File: src/rtl/flag_branch_ctrl.sv
// EX-stage flag register, BRFL condition resolution and IF redirect / flush sequencing.
// Optional branch statistics counters are compiled in with `define BRFL_STATS_EN.
module flag_branch_ctrl #(
    parameter int ADDR_WIDTH   = 32,
    parameter int FLUSH_CYCLES = 2
) (
    input  logic                  clock,
    input  logic                  reset,
    input  logic                  flag_we,
    input  logic [2:0]            flag_in,
    input  logic                  brfl_valid,
    input  logic [2:0]            brfl_cond,
    input  logic [ADDR_WIDTH-1:0] brfl_target,
    input  logic                  pc_ack,
    output logic [2:0]            flag_q,
    output logic                  branch_req,
    output logic [ADDR_WIDTH-1:0] branch_target,
    output logic                  resolved_o,
    output logic                  taken_o,
    output logic                  stall_ex,
    output logic                  flush_o
`ifdef BRFL_STATS_EN
    ,
    input  logic                  stat_clr,
    output logic [15:0]           stat_taken,
    output logic [15:0]           stat_not_taken
`endif
);

    localparam logic [2:0] FLUSH_LOAD = 3'(FLUSH_CYCLES - 1);
    localparam logic [2:0] COND_MAX   = 3'b101;

    typedef enum logic [1:0] {
        ST_IDLE  = 2'd0,
        ST_REQ   = 2'd1,
        ST_FLUSH = 2'd2
    } state_t;

    state_t                  state_q;
    state_t                  state_d;
    logic [2:0]              flush_cnt_q;
    logic [2:0]              flush_cnt_d;
    logic [2:0]              flag_d;
    logic                    branch_req_d;
    logic [ADDR_WIDTH-1:0]   branch_target_d;
    logic                    resolved_d;
    logic                    taken_d;
    logic                    stall_d;
    logic                    flush_d;

    logic [2:0]              eff_flag_p0;
    logic                    cond_hit_p0;

    // Evaluation stage: same-cycle flag bypass so a BRFL right after a flag op sees it
    always_comb begin
        eff_flag_p0 = flag_we ? flag_in : flag_q;
        cond_hit_p0 = brfl_valid && (brfl_cond == eff_flag_p0) && (brfl_cond <= COND_MAX);
    end

    always_comb begin
        state_d         = state_q;
        flush_cnt_d     = flush_cnt_q;
        flag_d          = flag_q;
        branch_req_d    = branch_req;
        branch_target_d = branch_target;
        resolved_d      = 1'b0;
        taken_d         = 1'b0;
        stall_d         = stall_ex;
        flush_d         = flush_o;

        case (state_q)
            ST_IDLE: begin
                stall_d = 1'b0;
                flush_d = 1'b0;
                if (flag_we) begin
                    flag_d = flag_in;
                end
                if (brfl_valid) begin
                    resolved_d = 1'b1;
                    taken_d    = cond_hit_p0;
                    if (cond_hit_p0) begin
                        branch_req_d    = 1'b1;
                        branch_target_d = brfl_target;
                        stall_d         = 1'b1;
                        state_d         = ST_REQ;
                    end
                end
            end
            ST_REQ: begin
                if (pc_ack) begin
                    branch_req_d = 1'b0;
                    flush_d      = 1'b1;
                    stall_d      = 1'b1;
                    flush_cnt_d  = FLUSH_LOAD;
                    state_d      = ST_FLUSH;
                end
            end
            ST_FLUSH: begin
                if (flush_cnt_q != 3'd0) begin
                    flush_cnt_d = flush_cnt_q - 3'd1;
                end else begin
                    flush_d = 1'b0;
                    stall_d = 1'b0;
                    state_d = ST_IDLE;
                end
            end
            default: begin
                branch_req_d = 1'b0;
                flush_d      = 1'b0;
                stall_d      = 1'b0;
                flush_cnt_d  = 3'd0;
                state_d      = ST_IDLE;
            end
        endcase
    end

    // Output stage: everything leaves through a flop
    always_ff @(posedge clock or negedge reset) begin
        if (!reset) begin
            state_q       <= ST_IDLE;
            flush_cnt_q   <= 3'd0;
            flag_q        <= 3'b000;
            branch_req    <= 1'b0;
            branch_target <= '0;
            resolved_o    <= 1'b0;
            taken_o       <= 1'b0;
            stall_ex      <= 1'b0;
            flush_o       <= 1'b0;
        end else begin
            state_q       <= state_d;
            flush_cnt_q   <= flush_cnt_d;
            flag_q        <= flag_d;
            branch_req    <= branch_req_d;
            branch_target <= branch_target_d;
            resolved_o    <= resolved_d;
            taken_o       <= taken_d;
            stall_ex      <= stall_d;
            flush_o       <= flush_d;
        end
    end

`ifdef BRFL_STATS_EN
    function automatic logic [15:0] sat_inc(input logic [15:0] v);
        return (v == 16'hFFFF) ? v : v + 16'd1;
    endfunction

    logic inc_taken;
    logic inc_not_taken;

    assign inc_taken     = (state_q == ST_IDLE) && brfl_valid && cond_hit_p0;
    assign inc_not_taken = (state_q == ST_IDLE) && brfl_valid && !cond_hit_p0;

    always_ff @(posedge clock or negedge reset) begin
        if (!reset) begin
            stat_taken     <= 16'd0;
            stat_not_taken <= 16'd0;
        end else if (stat_clr) begin
            stat_taken     <= 16'd0;
            stat_not_taken <= 16'd0;
        end else begin
            if (inc_taken) begin
                stat_taken <= sat_inc(stat_taken);
            end
            if (inc_not_taken) begin
                stat_not_taken <= sat_inc(stat_not_taken);
            end
        end
    end
`endif

endmodule

File: config.mk
export PLATFORM = ihp-sg13g2
export DESIGN_NAME = flag_branch_ctrl
export DESIGN_NICKNAME = d
export VERILOG_FILES = /design/src/rtl/flag_branch_ctrl.sv
export SDC_FILE = /design/constraint.sdc
export NUM_CORES = 1
export LEC_CHECK = 0
export ABC_AREA = 1
export BUFFER_PORTS_ARGS = -buffer_cell sg13g2_buf_2
export CAP_MARGIN = 10
export CORE_MARGIN = 17
export CORE_UTILIZATION = 50
export CTS_CLUSTER_DIAMETER = 200
export CTS_CLUSTER_SIZE = 7
export DETAILED_ROUTE_END_ITERATION = 10
export GPL_TIMING_DRIVEN = 0
export HOLD_SLACK_MARGIN = 0.15
export PLACE_DENSITY_LB_ADDON = 0.25
export SLEW_MARGIN = 20
export SYNTH_ARGS = -nofsm -noshare
export SYNTH_HDL_FRONTEND = slang
export SYNTH_SLANG_ARGS = --single-unit
export TNS_END_PERCENT = 30
File: constraint.sdc
create_clock -name clock -period 1.1 [get_ports clock]
set_clock_uncertainty 0.1 [all_clocks]
set_input_delay 0.22 -clock clock [delete_from_list [all_inputs] [get_ports clock]]
set_output_delay 0.22 -clock clock [all_outputs]
set_load 0.1 [all_outputs]
File: ihp-sg13g2_excerpts/config.mk
# Excerpt of ihp-sg13g2/config.mk
# The design's config.mk overrides what is set with ?=.
export DONT_USE_CELLS += \
sg13g2_lgcp_1 \
sg13g2_sighold \
sg13g2_slgcp_1 \
sg13g2_dfrbp_2
export CORE_MARGIN ?= 17.5
export PLACE_DENSITY ?= 0.65
export MIN_ROUTING_LAYER    ?= Metal2
export MAX_ROUTING_LAYER    ?= Metal5
File: ihp-sg13g2_excerpts/tech.lef
# Excerpt of ihp-sg13g2/lef/sg13g2_tech.lef
LAYER Metal1
  TYPE ROUTING ;
  DIRECTION HORIZONTAL ;
  PITCH 0.42 ;
  WIDTH 0.16 ;
END Metal1
LAYER Metal2
  TYPE ROUTING ;
  DIRECTION VERTICAL ;
  PITCH 0.48 ;
  WIDTH 0.20 ;
END Metal2
LAYER Metal3
  TYPE ROUTING ;
  DIRECTION HORIZONTAL ;
  PITCH 0.42 ;
  WIDTH 0.20 ;
END Metal3
LAYER Metal4
  TYPE ROUTING ;
  DIRECTION VERTICAL ;
  PITCH 0.48 ;
  WIDTH 0.20 ;
END Metal4
LAYER Metal5
  TYPE ROUTING ;
  DIRECTION HORIZONTAL ;
  PITCH 0.42 ;
  WIDTH 0.20 ;
END Metal5
# Excerpt of ihp-sg13g2/lef/sg13g2_stdcell.lef
SITE CoreSite
  CLASS CORE ;
  SIZE 0.48 BY 3.78 ;
END CoreSite
File: ihp-sg13g2_excerpts/setRC.tcl
# Excerpt of ihp-sg13g2/setRC.tcl
# Resistance in kohm and capacitance in pF, per um of wire. Final timing uses extracted values instead.
set_layer_rc -layer Metal2 -resistance 2.53519E-03 -capacitance 1.69121E-04
set_layer_rc -layer Metal3 -resistance 1.54329E-03 -capacitance 1.82832E-04
set_layer_rc -layer Metal4 -resistance 6.31424E-04 -capacitance 1.66454E-04
set_layer_rc -layer Metal5 -resistance 6.84051E-04 -capacitance 8.57431E-05
set_wire_rc -signal -resistance 2.07259E-03 -capacitance 1.73072E-04
set_wire_rc -clock -resistance 2.48603E-03 -capacitance 1.44812E-04
File: ihp-sg13g2_excerpts/cells.lib
/* Parts of the Liberty data used for synthesis and timing (excerpt, values as in the source).
   Cells: for some kinds of gate, the type with the most total area after synthesis (run 1). It also
   covers part of the worst setup path after layout (run 1). Delay tables are given for some arcs of
   that path, cut to the rows and columns near its slews and loads. Further tables are examples,
   with their first few index points only. Everything else is left out. */
/* ihp-sg13g2/lib/sg13g2_stdcell_typ_1p20V_25C.lib */
library (sg13g2_stdcell_typ_1p20V_25C) {
  delay_model : table_lookup;
  capacitive_load_unit (1,pf);
  leakage_power_unit : "1pW";
  time_unit : "1ns";
  voltage_unit : "1V";
  nom_temperature : 25;
  nom_voltage : 1.2;
  operating_conditions (sg13g2_stdcell_typ_1p20V_25C) {
    process : 1;
    temperature : 25;
    voltage : 1.2;
  }
  lu_table_template (TIMING_DELAY_7x7ds1) {
    variable_1 : input_net_transition;
    variable_2 : total_output_net_capacitance;
  }
  power_lut_template (passive_POWER_7x1ds1) {
    variable_1 : input_transition_time;
  }
  cell (sg13g2_buf_1) {
    area : 7.2576;
    pin (X) {
      direction : "output";
      function : "A";
      timing () {
        related_pin : "A";
        timing_sense : positive_unate;
        timing_type : combinational;
        cell_fall (TIMING_DELAY_7x7ds1) {
          index_1 ("0.0186, 0.0966");
          index_2 ("0.001, 0.0234");
          values ( \
            "0.0526983, 0.107891", \
            "0.0854813, 0.142136" \
          );
        }
      }
    }
    pin (A) {
      direction : "input";
      capacitance : 0.00226339;
    }
  }
  cell (sg13g2_buf_8) {
    area : 23.5872;
    cell_leakage_power : 692.69;
    pin (X) {
      direction : "output";
      function : "A";
    }
    pin (A) {
      direction : "input";
      capacitance : 0.00856578;
    }
  }
  cell (sg13g2_dfrbpq_1) {
    area : 48.9888;
    cell_leakage_power : 510.516;
    pin (Q) {
      direction : "output";
      function : "IQ";
    }
    pin (CLK) {
      direction : "input";
      capacitance : 0.00276968;
      internal_power () {
        rise_power (passive_POWER_7x1ds1) {
          index_1 ("0.0186, 0.0966");
          values ( \
            "0.0110468, 0.0106605" \
          );
        }
      }
    }
    pin (D) {
      direction : "input";
      capacitance : 0.00141962;
    }
    pin (RESET_B) {
      direction : "input";
      capacitance : 0.00508666;
    }
    ff (IQ,IQN) {
      clear : "RESET_B'";
      clocked_on : "CLK";
      next_state : "D";
    }
  }
  cell (sg13g2_dfrbpq_2) {
    area : 50.8032;
    pin (Q) {
      direction : "output";
      function : "IQ";
      timing () {
        related_pin : "CLK";
        timing_sense : non_unate;
        timing_type : rising_edge;
        cell_fall (TIMING_DELAY_7x7ds1) {
          index_1 ("0.0186, 0.0966");
          index_2 ("0.001, 0.0468, 0.078");
          values ( \
            "0.166796, 0.229169, 0.264228", \
            "0.204373, 0.266674, 0.301771" \
          );
        }
      }
    }
    pin (CLK) {
      direction : "input";
      capacitance : 0.00277906;
    }
    pin (D) {
      direction : "input";
      capacitance : 0.00142328;
    }
    pin (RESET_B) {
      direction : "input";
      capacitance : 0.00513072;
    }
    ff (IQ,IQN) {
      clear : "RESET_B'";
      clocked_on : "CLK";
      next_state : "D";
    }
  }
  cell (sg13g2_mux2_1) {
    area : 18.144;
    pin (X) {
      direction : "output";
      function : "(!S*A0)+(S*A1)";
      timing () {
        related_pin : "A1";
        timing_sense : positive_unate;
        timing_type : combinational;
        cell_fall (TIMING_DELAY_7x7ds1) {
          index_1 ("0.0186, 0.0966, 0.174");
          index_2 ("0.001, 0.0234");
          values ( \
            "0.0969935, 0.171768", \
            "0.128675, 0.204437", \
            "0.152699, 0.230586" \
          );
        }
      }
    }
    pin (A0) {
      direction : "input";
      capacitance : 0.00278055;
    }
    pin (A1) {
      direction : "input";
      capacitance : 0.00288461;
    }
    pin (S) {
      direction : "input";
      capacitance : 0.00505031;
    }
  }
  cell (sg13g2_nand2_1) {
    area : 7.2576;
    cell_leakage_power : 81.2456;
    pin (Y) {
      direction : "output";
      function : "!(A*B)";
    }
    pin (A) {
      direction : "input";
      capacitance : 0.00288593;
    }
    pin (B) {
      direction : "input";
      capacitance : 0.00297812;
    }
  }
  cell (sg13g2_nand2_2) {
    area : 10.8864;
    pin (Y) {
      direction : "output";
      function : "!(A*B)";
      timing () {
        related_pin : "A";
        timing_sense : negative_unate;
        timing_type : combinational;
        cell_rise (TIMING_DELAY_7x7ds1) {
          index_1 ("0.0186, 0.0966");
          index_2 ("0.001, 0.0468, 0.078");
          values ( \
            "0.0204448, 0.0866931, 0.130066", \
            "0.0389719, 0.129352, 0.17423" \
          );
        }
        cell_fall (TIMING_DELAY_7x7ds1) {
          index_1 ("0.0186, 0.0966");
          index_2 ("0.001, 0.0468");
          values ( \
            "0.027759, 0.128487", \
            "0.0486642, 0.169885" \
          );
        }
      }
    }
    pin (A) {
      direction : "input";
      capacitance : 0.00559162;
    }
    pin (B) {
      direction : "input";
      capacitance : 0.00571313;
    }
  }
}
Word level (Yosys, flattened, before mapping)
Index checks and enable logic that the tools add are counted.

Bits in registers: 45. Input port bits: 43. Word-level logic and storage cells: 53.

Bitwise operators: 2. Multiplexer cells: 23. Magnitude comparators: 1. $add $sub $neg: 1. Reduce and logical (&&, ||, !) cells: 9. Eq/ne operators: 8.

Operators by type and width (number): 1-bit two-way mux (11); 2-bit inequality test, second input constant (5); 3-bit two-way mux (3); 3-bit case mux with 3 select lines (1); 2-bit two-way mux (4); 4-bit AND reduction (2); 1-bit case mux with 3 select lines (2); 2-bit case mux with 3 select lines (1); 3-bit AND reduction (2); 3-bit equality test (1); 3-bit less-or-equal comparator, second input constant (1); 3-bit nonzero test (1); 3-bit by 1-bit subtractor with 3-bit output, second input constant (1); 2-bit by 1-bit equality test with 1-bit output, second input constant (1); 2-bit equality test, second input constant (1); 1-bit logical AND (2); 2-bit logical NOT (1); 1-bit NOT (2); 1-bit case mux with 2 select lines (1); 2-bit AND reduction (1).

Depth between registers and ports, before layout
Gate-level depths: netlist (run 1).

Depth in word-level cells: 7. Depth in mapped cells: 11. Mapped depth without buffers: 10.

Least setup slack after synthesis (run 1)
OpenSTA, ideal clock, no wires.

Path type: register -> register. Start: reg flag_q[2]. End: reg branch_target[0]. Path slack: -0.264 ns. Stages on the path, launching flop included: 10. Data arrival time: 1.146 ns. Data required time: 0.881 ns. Path buffers: 1. Cells stage by stage: dfrbpq_1 > nand2_2 > nand2_2 > nand2_2 > nand2_2 > nand2_2 > nor2_2 > buf_8 > nand3_1 > nand2_1.

Cells in the longest elaborated chain, start to end: 5.

Ends and longest elaborated chain: from (decl) (RTL line 15) `output logic [2:0] flag_q,`; from (signal assigned) (RTL line 132) `flag_q <= flag_d;`; 3-bit two-way mux; 3-bit equality test (RTL line 57) `cond_hit_p0 = brfl_valid && (brfl_cond == eff_flag_p0) && (brfl_cond <= COND_MAX);`; 1-bit logical AND (2 in a row) (RTL line 57); 3-bit AND reduction (no source line); to (signal assigned) (RTL line 134) `branch_target <= branch_target_d;`; to (decl) (RTL line 17) `output logic [ADDR_WIDTH-1:0] branch_target,`.

Every way passes these cells. A chain may end at the register's enable or synchronous reset.

Cells and area after synthesis (run 1), for the excerpt's cell types
Instances and area: dfrbpq_1 (number 45, total area 2204.5 um^2); nand2_1 (number 84, total area 609.6 um^2); buf_8 (number 6, total area 141.5 um^2); nand2_2 (number 12, total area 130.6 um^2); mux2_1 (number 3, total area 54.4 um^2); buf_1 (number 1, total area 7.3 um^2); other types (13) (number 82, total area 691.3 um^2); total (number 233, total area 3839.3 um^2).

Worst setup path after layout (run 1), arc by arc
With extracted wires. A load is pins plus wire; the timer also models wire resistance, so a delay can differ from the table's value at that load.

Path type: register -> register. Launch clock arrival: 0.2282 ns.

Arcs: dfrbpq_2 (pins CLK to Q, edges rise to fall, wire delay to the input 0.0000 ns, input slew 0.0442 ns, output load 0.0108 pF, cell delay 0.1925 ns); nand2_2 (pins A to Y, edges fall to rise, wire delay to the input 0.0002 ns, input slew 0.0302 ns, output load 0.0101 pF, cell delay 0.0370 ns); nand2_2 (pins A to Y, edges rise to fall, wire delay to the input 0.0000 ns, input slew 0.0348 ns, output load 0.0156 pF, cell delay 0.0654 ns); buf_1 (pins A to X, edges fall to fall, wire delay to the input 0.0001 ns, input slew 0.0590 ns, output load 0.0039 pF, cell delay 0.0769 ns); buf_1 (pins A to X, edges fall to fall, wire delay to the input 0.0000 ns, input slew 0.0234 ns, output load 0.0066 pF, cell delay 0.0685 ns); buf_1 (pins A to X, edges fall to fall, wire delay to the input 0.0001 ns, input slew 0.0297 ns, output load 0.0056 pF, cell delay 0.0686 ns); buf_1 (pins A to X, edges fall to fall, wire delay to the input 0.0001 ns, input slew 0.0270 ns, output load 0.0031 pF, cell delay 0.0615 ns); buf_1 (pins A to X, edges fall to fall, wire delay to the input 0.0000 ns, input slew 0.0203 ns, output load 0.0034 pF, cell delay 0.0592 ns); buf_1 (pins A to X, edges fall to fall, wire delay to the input 0.0000 ns, input slew 0.0207 ns, output load 0.0069 pF, cell delay 0.0681 ns); buf_1 (pins A to X, edges fall to fall, wire delay to the input 0.0001 ns, input slew 0.0305 ns, output load 0.0033 pF, cell delay 0.0633 ns); buf_1 (pins A to X, edges fall to fall, wire delay to the input 0.0000 ns, input slew 0.0208 ns, output load 0.0070 pF, cell delay 0.0684 ns); buf_1 (pins A to X, edges fall to fall, wire delay to the input 0.0001 ns, input slew 0.0308 ns, output load 0.0056 pF, cell delay 0.0692 ns); mux2_1 (pins A1 to X, edges fall to fall, wire delay to the input 0.0001 ns, input slew 0.0271 ns, output load 0.0040 pF, cell delay 0.1103 ns).

Data arrival time: 1.2380 ns. Data required time: 1.1153 ns. Path slack: -0.1227 ns.

==> results of run 1 <==
path summary, 6_finish.rpt:
kind | from | end | slack [ps] | cells past startpoint
worst max-delay path | flag_q[0]$_DFFE_PN0P_ | flag_q[0]$_DFFE_PN0P_ | -120 | 12
worst min-delay path | pc_ack | state_q[0]$_DFFE_PN0P_ | 130 | 4
worst max register to register | flag_q[0]$_DFFE_PN0P_ | flag_q[0]$_DFFE_PN0P_ | -120 | 12
worst min register to register | branch_target[29]$_DFFE_PN0P_ | branch_target[29]$_DFFE_PN0P_ | 190 | 2
max in group asynchronous | reset | branch_target[21]$_DFFE_PN0P_ | 60 | 5
min in group asynchronous | reset | state_q[0]$_DFFE_PN0P_ | 350 | 3
metrics by stage:
| stage | setup slack [ps] | power [mW] | hold WS [ps] |
|---|---|---|---|
| floorplan | -84.0 | 6.14 | 167 |
| global placement | -188 | 6.84 | 173 |
| detailed placement | -526 | 6.95 | 176 |
| CTS | -83.0 | 7.97 | 148 |
| global route | -227 | 8.44 | 128 |
| finish | -123 | 8.16 | 127 |
cells in the mapped netlist:
| library cell | number |
|---|---|
| inv_1 | 15 |
| a21oi_2 | 1 |
| nor2_2 | 1 |
| nor3_1 | 2 |
| nand3_1 | 36 |
| nor2_1 | 10 |
| buf_1 | 1 |
| inv_4 | 1 |
| nor2b_1 | 1 |
| buf_2 | 3 |
| xnor2_1 | 1 |
| buf_8 | 6 |
| a21oi_1 | 4 |
| o21ai_1 | 6 |
| nand2_1 | 84 |
| nand2_2 | 12 |
| dfrbpq_1 | 45 |
| mux2_1 | 3 |
| buf_4 | 1 |
sequential cells by signal, indices dropped and copies added, names as in the netlist:
register / count
branch_target: 32
flush_cnt_q: 3
taken_o: 1
flag_q: 3
flush_o: 1
stall_ex: 1
state_q: 2
branch_req: 1
resolved_o: 1
worst max-delay path, cell delays in order (launching register included):
cell      delay [ps]
dfrbpq_2         190
nand2_2           40
nand2_2           70
buf_1             80
buf_1             70
buf_1             70
buf_1             60
buf_1             60
buf_1             70
buf_1             60
buf_1             70
buf_1             70
mux2_1           110
layout make-up:
class,instances,area share
Clock inverter,3,0.00266
Buffer,11,0.0419
Inverter,16,0.0157
Timing Repair Buffer,158,0.305
Multi-Input combinational cell,161,0.249
Sequential cell,45,0.360
Clock buffer,13,0.0260
layer usage:
metal | wire length, µm | track usage | vias up
Metal4 | 220 | 0 | 0
Metal5 | 0 | 0 | -
Metal2 | 6110 | 0.250 | 988
Metal1 | - | - | 1121
Metal3 | 3940 | 0.130 | 43
timing repair:
item	4_1_cts	5_1_grt
setup endpoints to repair	46	39
hold endpoints to repair	35	1
setup buffers	10	13
resized for setup	57	33
pin swaps	7	7
power groups by stage:
stage	Combinational (mW)	Sequential, mW	Clock [mW]
finish	3.98	3.44	0.734
global route	4.15	3.49	0.800
CTS	3.80	3.43	0.737
detailed placement	3.52	3.43	0
global placement	3.44	3.40	0
floorplan	0.561	5.58	0
cell families after synthesis:
| group | count (synthesis) | share of synthesized area |
|---|---|---|
| muxes | 3 | 0.0142 |
| xor gates and xnor gates | 1 | 0.00378 |
| DFF | 45 | 0.574 |
| buffers and inverters | 27 | 0.0737 |
| and+or+nand+nor | 146 | 0.307 |
| AOI/OAI and AO/OA | 11 | 0.0274 |
==> run summary, run 1 <==
Post-Syn Area = 0.00384 mm²
gr ovfl total = 0
hpwl dp = 6.47 mm
max-fanout violation count = 0
Mapped Cells = 233
Sw Pwr = 3.65 mW
min-delay worst type = in -> reg
outcome = finished with violations
PD cells = 1330 mW/mm²
part of the power in combinational logic = 0.488
# fillers = 237
Initial Util = 0.531
synth top area cells = dfrbpq_1, nand2_1, nand3_1
Hold Buf Count CTS = 34
buffers added on ports = 82
vias per cell = 5.29
H-tree levels = 3
Fin. Hold Viols = 0
final WL = 10.3 mm
Startpoint Class = flip-flop
Leak Pwr = 136 nW
Reg power frac = 0.422
Max VDD drop = 13.9 mV
Ys Warns = 1
global-route usage over all layers = 0.0914
# Taps = 0
Worst-Skew Late Latency = 230 ps
fin crit period = 1220 ps
share of post-route cells with drive strength above 1 = 0.452
first-pass GRT wire length = 14.8 mm
largest net degree at the start of global routing = 9
antenna-violating nets left = 0
leading cell type in the layout, fill and taps excluded = buf_2
largest area contributor in the netlist = dfrbpq_1
multi-input logic area = 0.00153 mm²
Die Area = 0.0148 mm²
failing checks = setup timing
RSZ-0062 raised after global routing = true
core area = 0.00722 mm²
Die X = 122 µm
max cap viols = 0
FF+latch count, synth = 45
Synth top area share = 0.574
Worst setup EP type = flip-flop
FF+latch area = 0.00221 mm²
RD Place Congestion = 0.539
Worst-path clk slew = 50 ps
CP max FO = 3
via count = 2,152
Fin Setup TNS = -2180 ps
Starting DRT DRC Count = 88
worst slew pin tran = 241 ps
Pre-Repair DR Iteration Count = 4
Final period util = 1.11
Final setup viols = 36
CTS tree = built
DR WL/cell = 25.2 µm
I/O pins = 83
n_diodes = 0
most frequent cells in the layout = buf_2, nand2_2, nand2_1, dfrbpq_1, nand3_1
vias in the first global route = 2,209
Max-slew headroom = 0.904
Cell Count, Final, Fillers Out = 407
post-synth cell types = 19
Area Overhead vs Synth = 60.0%
CP Class = reg -> reg
final core utilization = 0.850
Slew Limit Fails = 0
Final #Nets = 445
Die Ht = 122 µm
final worst-path setup slack = -123 ps
register area share after synthesis = 0.574
root buf cell = buf_4
antenna violations before repair = 0
syn nets = 276
Net Sw Frac = 0.447
site row count = 22
critical path arrival = 1240 ps
internal cell power = 4.51 mW
Avg Synthesized Cell Area = 16.5 µm²
Clock Tree Buf Depth = 2
fin area = 0.00614 mm²
clock network fraction of design power = 0.090
CP required = 1120 ps
clock tree sinks = 45
f_max = 818 MHz
placed cells = 334
CTS buffer count = 9
DRC viols = 0
placed inst area = 0.00473 mm²
(Power assumes the default switching activity.)
==> inputs of run 2 (changes only) <==
CORE_MARGIN = unset   (was 17)
==> run summary, run 2 (synthesis results as in run 1) <==
Hold Buf Count CTS = 34 (unchanged)
placed cells = 334 (unchanged)
Final setup viols = 37 (+2.8%)
share of post-route cells with drive strength above 1 = 0.443 (-0.00930)
Fin. Hold Viols = 0 (unchanged)
H-tree levels = 3 (unchanged)
hpwl dp = 6.49 mm (+0.25%)
failing checks = setup timing
fin crit period = 1240 ps (+14.9 ps)
R2R Setup Slk = -140 ps (about the same)
first-pass GRT wire length = 14.9 mm (+0.93%)
root buf cell = buf_4
Biggest register = branch_target
Starting DRT DRC Count = 88 (unchanged)
Slew Limit Fails = 0 (unchanged)
final WL = 9.89 mm (-3.7%)
# Taps = 0 (unchanged)
largest net degree at the start of global routing = 9 (unchanged)
buffers added on ports = 82 (unchanged)
site row count = 22 (unchanged)
antenna violations before repair = 0 (unchanged)
Worst setup EP type = flip-flop
max cap viols = 0 (unchanged)
PD cells = 1330 mW/mm² (+0.52%)
RSZ-0062 raised after global routing = true
Die X = 123 µm (+0.82%)
final hold slack = 151 ps (+23.2 ps)
CTS tree = built
internal cell power = 4.47 mW (-0.71%)
clock tree sinks = 45 (unchanged)
routed wl Metal4 = 304 µm (+38%)
vias per cell = 5.24 (-0.92%)
Die Ht = 123 µm (+0.82%)
most frequent cells in the layout = buf_2, nand2_2, nand2_1, dfrbpq_1, nand3_1
DRT Metal2 WL = 5.80 mm (-5.1%)
Pre-Repair DR Iteration Count = 4 (unchanged)
fin area = 0.00605 mm² (-1.5%)
max reg flops = 32 (unchanged)
vias in the first global route = 2,168 (-1.9%)
core area = 0.00726 mm² (+0.55%)
f_max = 808 MHz (-1.2%)
gr ovfl total = 0 (unchanged)
critical path arrival = 1240 ps (about the same)
clock network fraction of design power = 0.090 (about the same)
Max VDD drop = 10.9 mV (-22%)
max-fanout violation count = 0 (unchanged)
CP Class = reg -> reg
Net Sw Frac = 0.446 (-0.00173)
Final #Nets = 440 (-1.1%)
global-route usage over all layers = 0.0873 (-0.00409)
I/O pins = 83 (unchanged)
# fillers = 264 (+11%)
outcome = finished with violations
RD Place Congestion = 0.519 (-3.7%)
Final period util = 1.13 (+0.0136)
n_diodes = 0 (unchanged)
CP required = 1100 ps (-20 ps)
worst slew pin tran = 233 ps (-8.08 ps)
via count = 2,106 (-2.1%)
Max-slew headroom = 0.907 (+0.00322)
Leak Pwr = 140 nW (+3.2%)
Worst-path clk slew = 50 ps (about the same)
Reg power frac = 0.426 (+0.004)
final worst-path setup slack = -138 ps (-14.9 ps)
CP max FO = 5 (+2)
Die Area = 0.0150 mm² (+1.7%)
DRC viols = 0 (unchanged)
antenna-violating nets left = 0 (unchanged)
Clock Tree Buf Depth = 2 (unchanged)
wire length on Metal3 = 3.78 mm (-4.0%)
Worst-Skew Late Latency = 220 ps (about the same)
Sw Pwr = 3.60 mW (-1.4%)
Area Overhead vs Synth = 57.6%
Initial Util = 0.528 (-0.00292)
Power Total = 8.07 mW (-1.0%)
Startpoint Class = flip-flop
placed inst area = 0.00473 mm² (unchanged)
Largest regs = branch_target (32), flag_q (3), flush_cnt_q (3)
leading cell type in the layout, fill and taps excluded = buf_2
DR WL/cell = 24.6 µm (-2.5%)
Cell Count, Final, Fillers Out = 402 (-1.2%)
min-delay worst type = in -> reg
CTS buffer count = 9 (unchanged)
part of the power in combinational logic = 0.484 (-0.004)
-- run 2: layout make-up --
class	instances	area (µm²)	share of cell area
inverter	16	96.2	0.0159
clock inverter	3	16.3	0.00270
timing repair buffer	153	1800	0.297
clock buffer	13	160	0.0264
multi-input combinational	161	1510	0.250
sequential	45	2210	0.366
buffer	11	258	0.0426
-- run 2: worst max-delay path: stages (launching register included) --
cell	delay [ps]
dfrbpq_2	210
nand2_2	30
nand2_2	80
buf_1	90
buf_1	70
buf_1	60
buf_1	70
buf_1	60
buf_1	60
buf_1	70
buf_1	60
buf_1	60
mux2_1	110
-- run 2: routing by layer --
| metal | global-route usage | share of wire | vias up |
|---|---|---|---|
| Metal1 | - | - | 1116 |
| Metal2 | 0.249 | 0.59 | 945 |
| Metal3 | 0.117 | 0.38 | 43 |
| Metal4 | 0 | 0.031 | 2 |
| Metal5 | 0 | 0.00051 | - |
-- run 2: metrics by stage --
step | utilization | setup WS [ps] | setup TNS [ps]
6_report | 0.833 | -138 | -2830
4_1_cts | 0.801 | -102 | -2780
3_3_place_gp | 0.632 | -194 | -6330
2_1_floorplan | - | -84.0 | -2560
3_5_place_dp | 0.651 | -536 | -18570
5_1_grt | 0.833 | -221 | -6260
-- run 2: final timing paths --
| path | from | end | depth (start not counted) |
|---|---|---|---|
| setup / recovery | flag_q[1]$_DFFE_PN0P_ | flag_q[1]$_DFFE_PN0P_ | 12 |
| hold / removal | pc_ack | state_q[0]$_DFFE_PN0P_ | 4 |
| setup reg to reg | flag_q[1]$_DFFE_PN0P_ | flag_q[1]$_DFFE_PN0P_ | 12 |
| hold reg to reg | branch_target[21]$_DFFE_PN0P_ | branch_target[21]$_DFFE_PN0P_ | 2 |
| max in group asynchronous | reset | branch_target[23]$_DFFE_PN0P_ | 5 |
| min in group asynchronous | reset | branch_target[29]$_DFFE_PN0P_ | 3 |
-- run 2: timing repair --
item                                    4_1_cts  5_1_grt
endpoints found under the hold margin        35        1
endpoints found under the setup margin       46       38
pin swaps                                     3        6
setup buffers                                 6       12
resized for setup                            45       35
-- run 2: power by group through the flow --
stage                     Sequential, mW  Combinational [mW]  Clock, mW
after floorplan                     5.58               0.561          0
after detailed placement            3.42                3.52          0
final                               3.44                3.90      0.728
after global routing                3.49                4.08      0.800
after global placement              3.40                3.45          0
after CTS                           3.41                3.76      0.743
==> inputs of run 3 (changes only) <==
CORE_UTILIZATION = 52   (was 50)
CTS_BUF_LIST = sg13g2_buf_4 sg13g2_buf_8   (was unset)
HOLD_SLACK_MARGIN = 0.06   (was 0.15)
SKIP_CTS_REPAIR_TIMING = 1   (was unset)
==> run summary, run 3 (synthesis results as in run 1) <==
outcome = finished with violations
failing checks = setup timing
Starting DRT DRC Count = 127 (+44%)
leading cell type in the layout, fill and taps excluded = buf_2
CP required = 1100 ps (about the same)
critical path arrival = 1210 ps (-30 ps)
via count = 2,010 (-4.6%)
CP Class = reg -> reg
Die Area = 0.0146 mm² (-2.8%)
buffers added on ports = 82 (unchanged)
max cap viols = 0 (unchanged)
final WL = 9.02 mm (-8.8%)
# fillers = 294 (+11%)
FF+latch area = 0.00221 mm² (unchanged)
hpwl dp = 6.38 mm (-1.7%)
min-delay worst type = in -> reg
site row count = 22 (unchanged)
max-fanout violation count = 0 (unchanged)
Final setup viols = 34 (-8.1%)
Clock Tree Buf Depth = 2 (unchanged)
RD Place Congestion = 0.536 (+3.3%)
CP max FO = 8 (+3)
gr ovfl total = 0 (unchanged)
CTS buffer count = 9 (unchanged)
antenna violations before repair = 0 (unchanged)
RSZ-0062 raised after global routing = true
DRC viols = 0 (unchanged)
share of post-route cells with drive strength above 1 = 0.420 (-0.0231)
vias in the first global route = 2,000 (-7.7%)
largest net degree at the start of global routing = 9 (unchanged)
Final #Nets = 424 (-3.6%)
Die X = 121 µm (-1.4%)
PD cells = 1400 mW/mm² (+4.6%)
multi-input logic area = 0.00145 mm² (-3.7%)
f_max = 829 MHz (+2.6%)
Biggest register = branch_target
first-pass GRT wire length = 12.4 mm (-17%)
Max VDD drop = 17.0 mV (+55%)
DR WL/cell = 23.4 µm (-5.0%)
n_diodes = 0 (unchanged)
Final period util = 1.10 (-0.0281)
Largest regs = branch_target (32), flag_q (3), flush_cnt_q (3)
# Taps = 0 (unchanged)
Worst-Skew Late Latency = 220 ps (about the same)
Max-slew headroom = 0.903 (-0.00380)
final worst-path setup slack = -107 ps (+31.0 ps)
core area = 0.00711 mm² (-2.2%)
clock tree sinks = 45 (unchanged)
most frequent cells in the layout = buf_2, nand2_1, dfrbpq_1, nand2_2, nand3_1
Power Total = 7.89 mW (-2.2%)
Slew Limit Fails = 0 (unchanged)
Startpoint Class = flip-flop
final core utilization = 0.796 (-0.0367)
max reg flops = 32 (unchanged)
Pre-Repair DR Iteration Count = 4 (unchanged)
fin crit period = 1210 ps (-31.0 ps)
Leak Pwr = 142 nW (+1.5%)
vias per cell = 5.21 (-0.60%)
worst slew pin tran = 243 ps (+9.54 ps)
H-tree levels = 3 (unchanged)
Worst setup EP type = flip-flop
Initial Util = 0.540 (+0.0119)
root buf cell = buf_4
Fin. Hold Viols = 0 (unchanged)
Area Overhead vs Synth = 47.3%
global-route usage over all layers = 0.0779 (-0.00940)
I/O pins = 83 (unchanged)
CTS tree = built
Die Ht = 121 µm (-1.4%)
antenna-violating nets left = 0 (unchanged)
Worst-path clk slew = 50 ps (about the same)
==> run 3: cell count changes in the layout (fill, tap and decap cells not counted), sizes merged <==
cell | before | now
inv | 19 | 23
dlygate4sd3 | 34 | 19
buf | 143 | 138
==> run 3: worst max-delay path, cell delays in order, from the launching register on <==
cell,delay (ps)
dfrbpq_2,200
nand2_2,50
nand2_2,60
nand2_1,60
nand2_1,50
nand2_2,50
nor2_2,70
buf_2,100
buf_8,70
buf_4,110
nand3_1,120
nand2_2,50
==> run 3: final timing paths <==
path	end	slack (ps)	startpoint	depth (start not counted)
max	branch_target[5]$_DFFE_PN0P_	-110	flag_q[1]$_DFFE_PN0P_	11
min	branch_target[12]$_DFFE_PN0P_	70	brfl_target[12]	3
max reg2reg	branch_target[5]$_DFFE_PN0P_	-110	flag_q[1]$_DFFE_PN0P_	11
min reg2reg	branch_target[25]$_DFFE_PN0P_	190	branch_target[25]$_DFFE_PN0P_	2
max in group asynchronous	branch_target[25]$_DFFE_PN0P_	80	reset	5
min in group asynchronous	branch_target[30]$_DFFE_PN0P_	360	reset	3
==> run 3: metrics by stage <==
stage                     hold WS (ps)  setup WS (ps)  TNS [ps]  std cells  instance area, µm²
final                             72.1           -107     -2630        386                5660
after global placement             174           -196     -6330        315                4590
after floorplan                    167          -84.0     -2560        233                3840
after CTS                         49.3           -566    -16620        350                4900
after detailed placement           179           -538    -18090        334                4730
after global routing              61.3           -205     -6030        386                5660
==> run 3: metal layers <==
metal | wire [µm] | vias to the layer above | global-route usage
Metal1 | - | 1077 | -
Metal2 | 5160 | 897 | 0.197
Metal3 | 3700 | 36 | 0.123
Metal4 | 168 | 0 | 0
Metal5 | 0 | - | 0
==> run 3: cell type report <==
class | count | share of cell area
Clock buffer | 9 | 0.0231
Sequential cell | 45 | 0.391
Clock inverter | 7 | 0.00674
Multi-Input combinational cell | 161 | 0.257
Buffer | 11 | 0.0379
Inverter | 16 | 0.0167
Timing Repair Buffer | 137 | 0.268
==> run 3: report_power, final <==
| group | internal, mW | switching (mW) | total [mW] |
|---|---|---|---|
| Combinational | 0.878 | 2.90 | 3.78 |
| Sequential | 3.17 | 0.254 | 3.42 |
| Clock | 0.320 | 0.369 | 0.690 |
| Total | 4.36 | 3.53 | 7.89 |
